## config.mk

```make
export PLATFORM = asap7
export DESIGN_NAME = algorithmic_multiplier
export DESIGN_NICKNAME = d
export VERILOG_FILES = /design/src/rtl/algorithmic_multiplier.sv
export SDC_FILE = /design/constraint.sdc
export NUM_CORES = 1
export LEC_CHECK = 0
export BUFFER_PORTS_ARGS = -buffer_cell BUFx4_ASAP7_75t_R
export CAP_MARGIN = 5
export CORE_AREA = 1 1 13.5 13.7
export CORNER = TC
export DETAILED_ROUTE_END_ITERATION = 10
export DIE_AREA = 0 0 14.5 14.7
export GPL_TIMING_DRIVEN = 0
export PLACE_DENSITY = 0.72
export SLEW_MARGIN = 20
export SYNTH_ARGS = -nofsm -noshare
export SYNTH_HDL_FRONTEND = slang
export SYNTH_SLANG_ARGS = --single-unit
```

## constraint.sdc

```tcl
# times in ps, capacitances in fF
create_clock -name clk -period 430 [get_ports clk]
set_input_delay 86 -clock clk [delete_from_list [all_inputs] [get_ports clk]]
set_output_delay 86 -clock clk [all_outputs]
set_load 1 [all_outputs]
```

## src/rtl/algorithmic_multiplier.sv

```systemverilog
// Iterative radix-2 shift-and-add unsigned multiplier.
// Computes one partial product per clock, so an N x N multiply takes N cycles.
module algorithmic_multiplier #(
  parameter int N = 8
) (
  input  logic           clk,
  input  logic           rstN,
  input  logic           start,
  input  logic [N-1:0]   a,
  input  logic [N-1:0]   b,
  output logic [2*N-1:0] result,
  output logic           busy,
  output logic           done
);

  localparam int CW = $clog2(N + 1);

  typedef enum logic {
    IDLE,
    RUN
  } state_t;

  state_t         state;
  logic [2*N-1:0] mcand;
  logic [2*N-1:0] acc;
  logic [N-1:0]   mplier;
  logic [CW-1:0]  count;
  logic [2*N-1:0] acc_next;

  // Accumulator value including this cycle's partial product; the last
  // iteration writes it straight to result.
  always_comb begin
    acc_next = acc;
    if (mplier[0]) acc_next = acc + mcand;
  end

  // NOTE: every register here is assigned with <= so all of them update from
  // the same pre-edge values, regardless of statement order.
  always_ff @(posedge clk or negedge rstN) begin
    if (!rstN) begin
      state  <= IDLE;
      mcand  <= '0;
      acc    <= '0;
      mplier <= '0;
      count  <= '0;
      result <= '0;
      busy   <= 1'b0;
      done   <= 1'b0;
    end else begin
      case (state)
        IDLE: begin
          done <= 1'b0;
          if (start) begin
            mcand  <= {{N{1'b0}}, a};
            mplier <= b;
            acc    <= '0;
            count  <= CW'(N);
            busy   <= 1'b1;
            state  <= RUN;
          end
        end
        RUN: begin
          acc    <= acc_next;
          mcand  <= mcand << 1;
          mplier <= mplier >> 1;
          count  <= count - 1'b1;
          // Fixed latency: no early exit when mplier runs out of ones.
          if (count == CW'(1)) begin
            result <= acc_next;
            done   <= 1'b1;
            busy   <= 1'b0;
            state  <= IDLE;
          end
        end
        default: state <= IDLE;
      endcase
    end
  end

endmodule

```

## asap7_excerpts/config.mk

```make
# Excerpt of asap7/config.mk
# The design's config.mk overrides what is set with ?=.
export DONT_USE_CELLS          = *x1p*_ASAP7* *xp*_ASAP7*
export DONT_USE_CELLS          += SDF* ICG*
export IO_PLACER_H             ?= M4
export IO_PLACER_V             ?= M5
export MIN_ROUTING_LAYER       ?= M2
export MIN_CLK_ROUTING_LAYER   ?= M4
export MAX_ROUTING_LAYER       ?= M7
```

## asap7_excerpts/tech.lef

```lef
# Excerpt of asap7/lef/asap7_tech_1x_201209.lef
LAYER M2
  TYPE ROUTING ;
  DIRECTION HORIZONTAL ;
  WIDTH 0.018 ;
  PITCH 0.045 0.036 ;
END M2
LAYER M3
  TYPE ROUTING ;
  DIRECTION VERTICAL ;
  PITCH 0.036 ;
  WIDTH 0.018 ;
END M3
LAYER M4
  TYPE ROUTING ;
  DIRECTION HORIZONTAL ;
  PITCH 0.048 ;
  WIDTH 0.024 ;
END M4
LAYER M5
  TYPE ROUTING ;
  DIRECTION VERTICAL ;
  PITCH 0.048 ;
  WIDTH 0.024 ;
END M5
LAYER M6
  TYPE ROUTING ;
  DIRECTION HORIZONTAL ;
  PITCH 0.064 ;
  WIDTH 0.032 ;
END M6
LAYER M7
  TYPE ROUTING ;
  DIRECTION VERTICAL ;
  PITCH 0.064 ;
  WIDTH 0.032 ;
  TYPE ROUTING ;
  DIRECTION VERTICAL ;
END M7
# Excerpt of asap7/lef/asap7sc7p5t_28_R_1x_220121a.lef
SITE asap7sc7p5t
  CLASS CORE ;
  SIZE 0.054 BY 0.270 ;
END asap7sc7p5t
```

## asap7_excerpts/setRC.tcl

```tcl
# Excerpt of asap7/setRC.tcl
# Resistance in kohm and capacitance in fF, per um of wire. Final timing uses extracted values instead.
set_layer_rc -layer M2 -resistance 4.62311E-02 -capacitance 1.84542E-01
set_layer_rc -layer M3 -resistance 3.63251E-02 -capacitance 1.53955E-01
set_layer_rc -layer M4 -resistance 2.03083E-02 -capacitance 1.89434E-01
set_layer_rc -layer M5 -resistance 1.93005E-02 -capacitance 1.71593E-01
set_layer_rc -layer M6 -resistance 1.18619E-02 -capacitance 1.76146E-01
set_layer_rc -layer M7 -resistance 1.25311E-02 -capacitance 1.47030E-01
set_wire_rc -signal -resistance 3.23151E-02 -capacitance 1.73323E-01
set_wire_rc -clock -resistance 5.13971E-02 -capacitance 1.44549E-01
```

## asap7_excerpts/cells.lib

```liberty
/* Parts of the Liberty data used for synthesis and timing (excerpt, values as in the source).
   Cells: for some kinds of gate, the type with the most instances after synthesis of the first run.
   It also covers part of the worst setup path after layout of the first run. Some of that path's
   arcs have their delay table, in full. Where several tables fit an arc's edges, the slowest sets
   its delay; tables that set no delay on this path are left out. All files have the units and
   conditions of the first. Everything else is left out. */
/* asap7/lib/NLDM/asap7sc7p5t_INVBUF_RVT_TT_nldm_220122.lib.gz */
library (asap7sc7p5t_INVBUF_RVT_TT_nldm_211120) {
  delay_model : table_lookup;
  capacitive_load_unit (1,ff);
  leakage_power_unit : "1pW";
  time_unit : "1ps";
  voltage_unit : "1V";
  nom_temperature : 25;
  nom_voltage : 0.7;
  operating_conditions (PVT_0P7V_25C) {
    process : 1;
    temperature : 25;
    voltage : 0.7;
  }
  cell (BUFx2_ASAP7_75t_R) {
    area : 0.0729;
    leakage_power () {
      value : 136.426;
    }
    pin (Y) {
      direction : output;
      function : "A";
      max_capacitance : 92.16;
    }
    pin (A) {
      direction : input;
      capacitance : 0.534279;
    }
  }
}
/* asap7/lib/NLDM/asap7sc7p5t_SEQ_RVT_TT_nldm_220123.lib */
library (asap7sc7p5t_SEQ_RVT_TT_nldm_220123) {
  lu_table_template (delay_template_7x7) {
    variable_1 : input_net_transition;
    variable_2 : total_output_net_capacitance;
  }
  cell (DFFASRHQNx1_ASAP7_75t_R) {
    area : 0.37908;
    leakage_power () {
      value : 288.555;
    }
    pin (QN) {
      direction : output;
      function : "IQN";
      max_capacitance : 46.08;
      timing () {
        related_pin : "CLK";
        timing_sense : non_unate;
        timing_type : rising_edge;
        cell_fall (delay_template_7x7) {
          index_1 ("5, 10, 20, 40, 80, 160, 320");
          index_2 ("0.72, 1.44, 2.88, 5.76, 11.52, 23.04, 46.08");
          values ( \
            "52.3163, 58.133, 67.2161, 80.6453, 102.26, 141.037, 216.121", \
            "54.0278, 59.8579, 68.9454, 82.3745, 103.994, 142.767, 217.848", \
            "57.3852, 63.2169, 72.3062, 85.7377, 107.359, 146.133, 221.215", \
            "63.0432, 68.8819, 77.9739, 91.4094, 113.046, 151.79, 226.828", \
            "71.2421, 77.1001, 86.1947, 99.6339, 121.274, 160.028, 235.072", \
            "82.509, 88.3227, 97.4044, 110.844, 132.466, 171.227, 246.26", \
            "97.6352, 103.419, 112.47, 125.896, 147.549, 186.348, 261.403" \
          );
        }
      }
    }
    pin (CLK) {
      direction : input;
      capacitance : 0.462899;
    }
    pin (D) {
      direction : input;
      capacitance : 0.561679;
    }
    pin (RESETN) {
      direction : input;
      capacitance : 0.73979;
    }
    pin (SETN) {
      direction : input;
      capacitance : 1.07945;
    }
    ff (IQN,IQNN) {
      clear : "!SETN";
      clocked_on : "CLK";
      next_state : "!D";
      preset : "!RESETN";
    }
  }
}
/* asap7/lib/NLDM/asap7sc7p5t_SIMPLE_RVT_TT_nldm_211120.lib.gz */
library (asap7sc7p5t_SIMPLE_RVT_TT_nldm_211120) {
  lu_table_template (delay_template_7x7_x1) {
    variable_1 : input_net_transition;
    variable_2 : total_output_net_capacitance;
  }
  cell (AND2x2_ASAP7_75t_R) {
    area : 0.08748;
    leakage_power () {
      value : 149.786;
    }
    pin (Y) {
      direction : output;
      function : "(A * B)";
      max_capacitance : 92.16;
    }
    pin (A) {
      direction : input;
      capacitance : 0.483326;
    }
    pin (B) {
      direction : input;
      capacitance : 0.526322;
    }
  }
  cell (MAJx2_ASAP7_75t_R) {
    area : 0.13122;
    pin (Y) {
      direction : output;
      function : "(A * B) + (A * C) + (B * C)";
      max_capacitance : 92.16;
      timing () {
        related_pin : "C";
        timing_sense : positive_unate;
        timing_type : combinational;
        when : "(!A * B)";
        cell_fall (delay_template_7x7_x1) {
          index_1 ("5, 10, 20, 40, 80, 160, 320");
          index_2 ("1.44, 2.88, 5.76, 11.52, 23.04, 46.08, 92.16");
          values ( \
            "27.1026, 30.654, 36.5086, 46.7065, 65.8418, 103.434, 178.365", \
            "28.7274, 32.2831, 38.1369, 48.3379, 67.4714, 105.066, 179.999", \
            "31.6061, 35.1627, 41.0159, 51.2183, 70.3566, 107.958, 182.889", \
            "36.8218, 40.3671, 46.2383, 56.4334, 75.5673, 113.171, 188.101", \
            "44.6411, 48.3506, 54.463, 64.8294, 84.0649, 121.66, 196.604", \
            "55.4399, 59.5234, 65.8787, 76.5576, 95.9765, 133.694, 208.677", \
            "70.453, 75.0153, 81.9651, 93.1067, 112.764, 150.518, 225.639" \
          );
        }
      }
    }
    pin (A) {
      direction : input;
      capacitance : 0.597618;
    }
    pin (B) {
      direction : input;
      capacitance : 1.12771;
    }
    pin (C) {
      direction : input;
      capacitance : 0.95901;
    }
  }
  cell (NAND2x1_ASAP7_75t_R) {
    area : 0.08748;
    leakage_power () {
      value : 91.2355;
    }
    pin (Y) {
      direction : output;
      function : "(!A) + (!B)";
      max_capacitance : 46.08;
    }
    pin (A) {
      direction : input;
      capacitance : 0.990183;
    }
    pin (B) {
      direction : input;
      capacitance : 0.990331;
    }
  }
  cell (NOR2x1_ASAP7_75t_R) {
    area : 0.08748;
    pin (Y) {
      direction : output;
      function : "(!A * !B)";
      max_capacitance : 46.08;
      timing () {
        related_pin : "A";
        timing_sense : negative_unate;
        timing_type : combinational;
        cell_rise (delay_template_7x7_x1) {
          index_1 ("5, 10, 20, 40, 80, 160, 320");
          index_2 ("0.72, 1.44, 2.88, 5.76, 11.52, 23.04, 46.08");
          values ( \
            "9.49606, 12.3667, 18.0219, 29.2492, 51.6506, 96.4158, 185.878", \
            "11.0345, 13.9278, 19.6124, 30.8605, 53.2708, 98.0424, 187.542", \
            "13.4771, 16.6966, 22.4117, 33.688, 56.1423, 100.93, 190.424", \
            "16.7342, 20.6124, 27.3509, 39.1046, 61.6119, 106.296, 196.011", \
            "20.8504, 25.9927, 34.468, 48.3573, 72.3288, 116.989, 206.751", \
            "25.2769, 32.434, 43.7216, 61.7229, 90.5384, 138.6, 228.136", \
            "29.8446, 39.6717, 55.2448, 79.5158, 115.908, 174.668, 271.132" \
          );
        }
      }
    }
    pin (A) {
      direction : input;
      capacitance : 1.00136;
    }
    pin (B) {
      direction : input;
      capacitance : 1.01718;
    }
  }
}
```

# Use of the excerpt's cells after synthesis of the first run
# synth_cell_usage
lib_cell	count	area_um2
DFFASRHQNx1	63	23.882
NAND2x1	41	3.587
BUFx2	33	2.406
AND2x2	32	2.799
MAJx2	8	1.050
NOR2x1	7	0.612
other types (34)	275	30.997
total	459	65.333

# Worst setup path after layout of the first run, arc by arc
# Loads are pin plus wire capacitance. Wire resistance can move a delay away from a plain table lookup.
# layout_launch
kind	reg2reg
launch_clock_arrival_ps	64.0
# layout_path_arcs
lib_cell	arc	edges	input_wire_delay_ps	input_transition_ps	fanout	load_cap_fF	arc_delay_ps	out_arrival_ps
DFFASRHQNx1	CLK -> QN	rise -> fall	0.0	23.2	5	5.40	84.6	148.6
NOR2x1	A -> Y	fall -> rise	0.7	56.4	1	1.60	23.6	172.9
FAx1	CI -> CON	rise -> fall	0.2	27.2	2	2.18	29.8	202.9
MAJx2	C -> Y	fall -> fall	0.2	41.2	2	1.75	37.8	240.8
OR4x1	D -> Y	fall -> fall	0.1	14.2	4	3.53	51.3	292.3
AO211x2	A2 -> Y	fall -> fall	0.7	34.5	2	2.40	32.1	325.1
AND2x2	B -> Y	fall -> fall	0.5	14.8	4	3.16	26.0	351.5
OA211x2	B -> Y	fall -> fall	0.2	16.0	1	0.60	36.4	388.1
OR3x1	C -> Y	fall -> fall	0.0	12.6	1	1.15	31.7	419.9
NOR2x1	A -> Y	fall -> rise	0.1	14.9	1	0.61	11.7	431.7
# layout_capture
t_arrival_ps	431.8
required_time_ps	476.3
setup_slack_ps	44.5

==> results of run 1 <==
-- Yosys cell counts, drive strengths merged (5+ instances only) --
library cell	n	area share [%]
AND2	32	4.3
AND3	12	1.6
AND4	6	0.94
AO21	16	2.1
AOI21	27	4.8
AOI211	5	1.3
BUF	41	5.2
DFFASRHQN	63	37
INV	31	2.1
MAJ	8	1.6
NAND2	41	5.5
NOR2	7	0.94
OA21	9	1.4
OA211	24	4.3
OAI21	30	5.4
OR2	10	1.3
OR3	28	3.7
XNOR2	21	5.2
XOR2	20	5.0
-- area by class of cell --
type                    instances  share of cell area [%]
clock inverters                 3                   0.325
flip-flops and latches         63                    31.3
repair buffers                 35                    4.68
well taps                      92                    3.52
multi-input cells             323                    48.1
inverters                      31                    1.78
tie cells                      63                    3.61
clock buffers                  13                    2.24
plain buffers                  41                    4.46
-- path summary, 6_finish.rpt --
kind	from	end	cells after the start
max in group asynchronous	rstN	result[13]	1
setup reg to reg	mcand[0]	result[10]	9
hold / removal	rstN	mcand[7]	1
hold reg to reg	mplier[5]	mplier[4]	1
setup / recovery	mcand[0]	result[10]	9
min in group clk	mplier[5]	mplier[4]	1
-- sequential cells by signal (all words and copies together), names as in the netlist --
register / count
mplier: 8
result: 16
mcand: 16
done: 1
acc: 16
busy: 1
state: 1
count: 4
-- where the power goes --
group	internal (mW)	leakage, nW	total [mW]	switching, mW
registers	0.302	11.0	0.365	0.0633
clock network	0.0775	2.52	0.144	0.0667
logic	0.505	39.3	1.01	0.505
-- metal layers --
layer	vias to the layer above	global-route usage (%)
M7	-	0
M6	0	0
M5	0	2.28
M4	31	2.07
M3	230	16.2
M2	2587	17.2
M1	1709	-
-- per-stage QoR --
step	instances	hold WS [ps]	util, %	worst slack [ps]
5_1_grt	664	49.8	49.2	32.8
6_report	664	41.2	49.2	44.5
3_5_place_dp	648	56.3	48.0	49.0
4_1_cts	664	50.8	49.2	44.5
3_3_place_gp	648	55.0	48.0	51.2
2_1_floorplan	521	54.1	-	72.4
-- cell families (layout without fill, tap and decap cells) --
| group | after synthesis | count (layout) | share of synthesized area, % |
|---|---|---|---|
| flops | 63 | 63 | 36.6 |
| fa+ha+maj | 9 | 9 | 1.92 |
| other cells | 1 | 63 | 0.0669 |
| simple gates | 144 | 144 | 19.9 |
| buf+inv | 72 | 123 | 7.28 |
| xor+xnor | 41 | 41 | 10.2 |
| compound gates | 129 | 129 | 24.1 |
-- worst reg2reg max path: stages, from the launching register on --
cell and delay (ps):
DFFASRHQNx1 85, NOR2x1 24, FAx1 30, MAJx2 38, OR4x1 51, AO211x2 33
AND2x2 26, OA211x2 37, OR3x1 32, NOR2x1 12
==> summary.md, run 1 <==
| Metric | Value |
|---|---|
| Status | `completed` |
| CTS resizes | `0` |
| Cell family with the largest share of critical-path delay | `simple AND/OR/NAND/NOR gates` |
| Area Overhead vs Synth | `16.7%` |
| Crit. End Element | `flop` |
| Final setup viols | `0` |
| CP required | `between 400 and 500 ps` |
| Maximum clock rate | `between 2 and 3 GHz` |
| Die Y | `approximately 15 µm` |
| Die width | `between 10 and 15 µm` |
| Reg clk slew, reported paths | `23 ps` |
| R2R setup slack | `44 ps` |
| Largest net degree at the start of global routing | `64` |
| Synthesized area per cell | `0.142 µm²` |
| Sink Count | `63` |
| Fin area | `roughly 76 µm²` |
| Crit path arrival time | `about 430 ps` |
| Input/output buffers | `35` |
| Number of warnings issued by yosys | `1` |
| Worst Tran Pin Value | `about 160 ps` |
| M2 wire length | `~480 µm` |
| Final Wtd Congestion | `0.533` |
| Primary FF master, synth | `DFFASRHQNx1` |
| Post-route minimum period | `386 ps` |
| Clock buffer count from CTS | `9` |
| RSZ-0062 raised after global routing | `no` |
| Crit path kind | `reg2reg` |
| Slew Viols, Final | `0` |
| Skew final | `4.52 ps` |
| Fin crit share | `89.7%` |
| Site Rows | `46` |
| Core area | `155 µm²` |
| GR Overflow Total | `0` |
| Setup TNS | `0 ps` |
| Final-stage net count | `~590` |
| Drt via density | `~6.9` |
| CTS root buf | `BUFx4` |
| Most frequent cells in the layout | `DFFASRHQNx1 (63), TIEHIx1 (63), BUFx4 (44)` |
| Htree depth | `3` |
| Critical Path Most Common Cell | `NOR2x1` |
| Normalized max-slew margin | `about half` |
| Initial DRC Count | `89` |
| First-pass GRT wire length | `approximately 2100 µm` |
| Crit path buffers/inverters | `0` |
| Final Hold Fails | `0` |
| #FFs+latches synth | `63` |
| Vias in the first global route | `approximately 4200` |
| Hold-fix buffers at CTS | `0` |
| Wirelength per Cell | `1.92 µm` |
| Critical path launch point type | `flop` |
| Number of antenna diodes | `0` |
| Asr flop ratio synth | `100%` |
| Initial core utilization | `about 42%` |
| Worst skew pair latency | `64 ps` |
| Mapped Area | `between 60 and 70 µm²` |
| Largest stage delay, worst path | `approximately 85 ps` |
| Synth Instances | `around 460` |
| DR WL M4 | `between 100 and 150 µm` |
| Maximum fanout along the worst path | `5` |
| Design Power | `~1.5 mW` |
| Distinct cells, synth | `40` |
| CTS Buffer Depth | `2` |
| ANT nets after route | `0` |
| Peak supply drop | `between 3 and 4 mV` |
| Multi-input gate area | `~37 µm²` |
| Max stage delay cell, worst path | `DFFASRHQNx1` |
| Power density over cell area | `19900 nW/µm²` |
| Max Used Layer | `M5` |
| Tot GR Track Use | `about 7.8%` |
| Drt first pass iters | `4` |
| Worst path cell trace | `NOR2x1 > FAx1 > MAJx2 > OR4x1 > AO211x2 > AND2x2 > OA211x2 > OR3x1 > NOR2x1` |
| Proportion of layout cells with a drive suffix above 1 | `around two fifths` |
| # DRC | `0` |
| LEAKAGE | `about 53 nW` |
| Max-Cap Viols | `0` |
| CTS tree | `done` |
| Worst hold path type | `in2async` |
| Fillers | `780` |
| Register Area | `23.9 µm²` |
| Seq/Total Area, Yosys | `a little over a third` |
| Io pins | `37` |
| M3 wire len | `about 670 µm` |
| Post-DP Area | `about 74 µm²` |
| Die area | `between 200 and 250 µm²` |
| Dpl hpwl | `roughly 950 µm` |
| Vias | `around 4600` |
| Routed Wire Length | `1270 µm` |
| Setup bufs post-CTS | `0` |
(Power assumes the default switching activity.)
==> inputs of run 2 (changes only) <==
- CORE_AREA: 1 1 13.5 13.7 -> 1 1 11.5 11.7
- DIE_AREA: 0 0 14.5 14.7 -> 0 0 12.5 12.7
- PLACE_DENSITY: 0.72 -> 0.92
- RECOVER_POWER: not set -> 100
- REMOVE_ABC_BUFFERS: not set -> 1
==> run 2 against run 1 <==
Net effect:
- power down 5.3%
- maximum frequency down 0.88%
- routed wire length down 9.0%
- sequential share of layout area up 1.5 points
- clock power down 22%
- critical path type unchanged
==> summary.md, run 2 (synthesis results as in run 1) <==
| Metric | Value |
|---|---|
| Placed Cells | `600` |
| Skew final | `about 6.4 ps` |
| Post-DP Area | `71.6 µm²` |
| Reg-to-reg critical path endpoint | `result[13]` |
| Final-stage net count | `~550` |
| Final setup viols | `0` |
| Worst hold path type | `reg2reg` |
| Die area | `159 µm²` |
| M2 wire length | `~400 µm` |
| Crit path arrival time | `approximately 440 ps` |
| Io pins | `37` |
| First-pass GRT wire length | `between 1500 and 2000 µm` |
| Register Area | `23.9 µm²` |
| RSZ-0062 raised after global routing | `no` |
| Tot GR Track Use | `9.32%` |
| Vias | `4447` |
| Fin crit share | `about nine tenths` |
| LEAKAGE | `between 40 and 50 nW` |
| Vias in the first global route | `between 4000 and 5000` |
| CTS tree | `done` |
| CTS Buffer Depth | `2` |
| Worst skew pair latency | `around 65 ps` |
| Htree depth | `3` |
| Status | `completed` |
| Proportion of layout cells with a drive suffix above 1 | `34.9%` |
| Hold wc startpoint | `mplier[2]` |
| Largest net degree at the start of global routing | `64` |
| Final setup margin | `a little over 40 ps` |
| Area Overhead vs Synth | `11.3%` |
| Drt first pass iters | `4` |
| Slew Viols, Final | `0` |
| Post-route minimum period | `389 ps` |
| Input/output buffers | `36` |
| Hold slack final | `around 50 ps` |
| Drt via density | `roughly 7.2` |
| Final Wtd Congestion | `between 0.5 and 0.6` |
| # DRC | `0` |
| Worst Tran Pin Value | `approximately 290 ps` |
| CP required | `478 ps` |
| CTS resizes | `0` |
| Site Rows | `39` |
| Maximum clock rate | `~2.6 GHz` |
| Peak supply drop | `approximately 7.3 mV` |
| Max-Cap Viols | `0` |
| Wirelength per Cell | `roughly 1.9 µm` |
| Routed Wire Length | `about 1200 µm` |
| GR Overflow Total | `0` |
| Leading registers by flop count | `acc (16), mcand (16), result (16)` |
| Crit path kind | `reg2reg` |
| Maximum fanout along the worst path | `17` |
| Clock buffer count from CTS | `9` |
| Worst r2r src | `state` |
| Cells on Worst Hold Path | `1` |
| Die Y | `between 10 and 15 µm` |
| Dpl hpwl | `around 820 µm` |
| Final Hold Fails | `0` |
| Core area | `between 100 and 150 µm²` |
| Normalized max-slew margin | `about a tenth` |
| Fillers | `between 500 and 600` |
| Setup bufs post-CTS | `0` |
| DR WL M4 | `98 µm` |
| Critical path launch point type | `flop` |
| ANT nets after route | `0` |
| Pre-CTS setup slack | `roughly 7.4 ps` |
| R2R setup slack | `41 ps` |
| Initial core utilization | `slightly below 60%` |
| Fin area | `between 70 and 80 µm²` |
| Sink Count | `63` |
| Power density over cell area | `slightly below 20000 nW/µm²` |
| Crit. End Element | `flop` |
| Initial DRC Count | `77` |
| Worst hold endpoint | `mplier[1]` |
| M3 wire len | `between 600 and 700 µm` |
| Reg clk slew, reported paths | `around 36 ps` |
| Most frequent cells in the layout | `DFFASRHQNx1 (63), TIEHIx1 (63), NAND2x1 (41)` |
| CTS root buf | `BUFx2` |
| R2r worst-path depth | `5` |
| Die width | `12.5 µm` |
| Number of antenna diodes | `0` |
| Hold-fix buffers at CTS | `0` |
| Finished Core Util | `about two thirds` |
| Final non-filler cell total | `a little over 600` |
| Multi-input gate area | `between 30 and 40 µm²` |
run 2: changes by cell type in the layout (fill, tap and decap cells not counted), moves of 2 or more:
cell	previous run	this run
BUFx2	33	16
BUFx4f	4	0
BUFx6f	3	1
BUFx10	3	1
BUFx4	44	35
run 2: layer usage:
layer | vias to the layer above | share of wire, % | global-route usage [%]
M1 | 1640 | - | -
M2 | 2544 | 34 | 19.8
M3 | 230 | 55 | 20.1
M4 | 33 | 8.5 | 2.10
M5 | 0 | 3.2 | 3.37
M6 | 0 | 0 | 0
M7 | - | 0 | 0
run 2: report_power, final:
| group | internal, mW | total [mW] | leakage [nW] | switching (mW) |
|---|---|---|---|---|
| logic | 0.469 | 0.878 | 36.1 | 0.409 |
| clock network | 0.0450 | 0.112 | 1.61 | 0.0668 |
| registers | 0.302 | 0.449 | 11.0 | 0.147 |
run 2: how the worst max path moves through the flow:
stage / from / endpoint / slack, ps
6_report: state / result[13] / 41
5_1_grt: mcand[0] / result[10] / 31
4_1_cts: state / result[10] / 0.5
3_5_place_dp: state / result[10] / 7
3_3_place_gp: state / result[10] / -400
2_1_floorplan: state / result[10] / -259
run 2: through the flow:
stage,setup TNS (ps),power (mW)
final,0,1.44
after global routing,0,1.49
after CTS,0,1.45
after detailed placement,0,1.34
after global placement,-12945,1.31
after floorplan,-6355,1.19
run 2: area by class of cell:
type / instances / area share (%)
clock inverters: 4 / 0.461
flip-flops and latches: 63 / 32.8
multi-input cells: 323 / 50.7
well taps: 78 / 3.13
tie cells: 63 / 3.79
clock buffers: 12 / 1.52
inverters: 31 / 1.88
repair buffers: 42 / 5.71
run 2: worst max-delay path, cell delays in order (launching register included):
cell         delay, ps
DFFASRHQNx1        104
BUFx2               55
BUFx2               46
OR4x1               95
OR3x1               51
NAND2x1             15
==> inputs of run 3 (changes only) <==
- CORE_AREA: 1 1 11.5 11.7 -> 1 1 13.6 10.1
- DIE_AREA: 0 0 12.5 12.7 -> 0 0 14.6 11.1
- PLACE_DENSITY: 0.92 -> 0.91
==> run 3 against run 2 <==
Net effect:
- worst hold slack improved by 3.0 ps
- critical path depth is 4 higher
- first-iteration DRC count up 99%
- sequential share of layout area is 0.18 points lower
- register-to-register slack improved by 2 ps
- largest cell class unchanged
==> summary.md, run 3 (synthesis results as in run 1) <==
| Metric | Value |
|---|---|
| Final setup margin | `between 40 and 50 ps` |
| Die Y | `around 11 µm` |
| Register Area | `~24 µm²` |
| Leading registers by flop count | `acc (16), mcand (16), result (16)` |
| Critical Path Most Common Cell | `NOR2x1` |
| Final Wtd Congestion | `around 0.58` |
| CTS tree | `done` |
| Area Overhead vs Synth | `11.9%` |
| Fillers | `~530` |
| GR Overflow Total | `0` |
| Peak supply drop | `roughly 4.5 mV` |
| Maximum clock rate | `around 2.6 GHz` |
| Initial DRC Count | `between 150 and 200` |
| CP required | `476 ps` |
| Fin crit share | `90.0%` |
| Setup TNS | `0 ps` |
| Maximum fanout along the worst path | `5` |
| Wirelength per Cell | `around 2.0 µm` |
| Skew final | `about 4.4 ps` |
| Dpl hpwl | `between 800 and 900 µm` |
| CTS root buf | `BUFx4` |
| Max stage delay cell, worst path | `DFFASRHQNx1` |
| Multi-input gate area | `36.9 µm²` |
| Design Power | `1.48 mW` |
| Most frequent cells in the layout | `DFFASRHQNx1 (63), TIEHIx1 (63), BUFx4 (43)` |
| Crit. End Element | `flop` |
| ANT nets after route | `0` |
| Input/output buffers | `36` |
| Worst Tran Pin Value | `289 ps` |
| Drt first pass iters | `4` |
| Pre-CTS setup slack | `-49.0 ps` |
| Hold slack final | `53.4 ps` |
| Post-route minimum period | `about 390 ps` |
| First-pass GRT wire length | `between 1500 and 2000 µm` |
| Final-stage net count | `553` |
| LEAKAGE | `a little over 50 nW` |
| Normalized max-slew margin | `9.73%` |
| CTS Buffer Depth | `2` |
| Max-Cap Viols | `0` |
| Routed Wire Length | `1200 µm` |
| Reg clk slew, reported paths | `24 ps` |
| Tot GR Track Use | `9.34%` |
| Clock buffer count from CTS | `9` |
| Worst path cell trace | `NOR2x1 > FAx1 > MAJx2 > OR4x1 > AO211x2 > AND2x2 > OA211x2 > OR3x1 > NOR2x1` |
| Drt via density | `about 7.3` |
| Sink Count | `63` |
| Vias | `~4400` |
| Slew Viols, Final | `0` |
| Largest stage delay, worst path | `between 80 and 90 ps` |
| Worst hold path type | `reg2reg` |
| Initial core utilization | `between 50% and 60%` |
| Number of antenna diodes | `0` |
| Site Rows | `33` |
| Critical path launch point type | `flop` |
| Final setup viols | `0` |
| Crit path kind | `reg2reg` |
| # DRC | `0` |
| Hold-fix buffers at CTS | `0` |
| Proportion of layout cells with a drive suffix above 1 | `approximately a third` |
| Vias in the first global route | `~4100` |
| Core area | `about 110 µm²` |
| Largest net degree at the start of global routing | `between 60 and 70` |
| Crit path arrival time | `approximately 430 ps` |
| Setup bufs post-CTS | `0` |
| Io pins | `37` |
| Die area | `about 160 µm²` |
| RSZ-0062 raised after global routing | `no` |
| Die width | `14.6 µm` |
| Worst skew pair latency | `between 60 and 70 ps` |
| Finished Core Util | `approximately 65%` |
| Power density over cell area | `20200 nW/µm²` |
| Status | `completed` |
| Htree depth | `3` |
| Final Hold Fails | `0` |
-- run 3: cell count changes in the layout (fill, tap and decap cells not counted), sizes merged --
| cell | previous run | this run |
|---|---|---|
| BUF | 54 | 52 |
| INV | 35 | 36 |
| AND5 | 2 | 3 |
-- run 3: worst paths after layout --
kind | slack, ps | from | to | cells after the start
max | 43 | mcand[0] | result[10] | 9
min | 53 | mplier[3] | mplier[2] | 1
max reg2reg | 43 | mcand[0] | result[10] | 9
min reg2reg | 53 | mplier[3] | mplier[2] | 1
max in group asynchronous | 293 | rstN | result[2] | 1
min in group asynchronous | 76 | rstN | busy | 1
-- run 3: metrics by stage --
stage	instances	area, µm²
final	604	73.1
after global routing	604	73.1
after CTS	603	73.1
after detailed placement	587	71.2
after global placement	582	70.2
after floorplan	480	64.6
-- run 3: worst max-delay path: cells and delay by family (launching register included) --
kind,cells,cell delay (ps)
simple gates,5,146
flops,1,84
fa+ha+maj,2,69
compound gates,2,68
-- run 3: timing repair --
item	CTS	global route
pin swaps	0	1
resized for setup	1	0
endpoints found under the setup margin	7	2
cloned	0	1
-- run 3: power breakdown --
part	internal (mW)	switching, mW	total [mW]
Sequential	0.303	0.148	0.450
Clock	0.0613	0.0721	0.133
Combinational	0.479	0.415	0.894
Total	0.843	0.634	1.48
-- run 3: final cells by class --
type | instances | share of cell area, %
flip-flops and latches | 63 | 32.7
well taps | 66 | 2.63
clock inverters | 5 | 0.658
repair buffers | 41 | 6.08
multi-input cells | 324 | 50.5
inverters | 31 | 1.87
clock buffers | 11 | 1.78
tie cells | 63 | 3.77
-- run 3: per-layer routing --
metal	routed length [µm]	part of all wire, %	vias up	track usage, %
M7	0	0	-	0
M6	0	0	0	0
M5	29	2.4	0	2.59
M4	139	12	33	3.18
M3	588	49	289	18.1
M2	445	37	2471	21.9
M1	-	-	1644	-
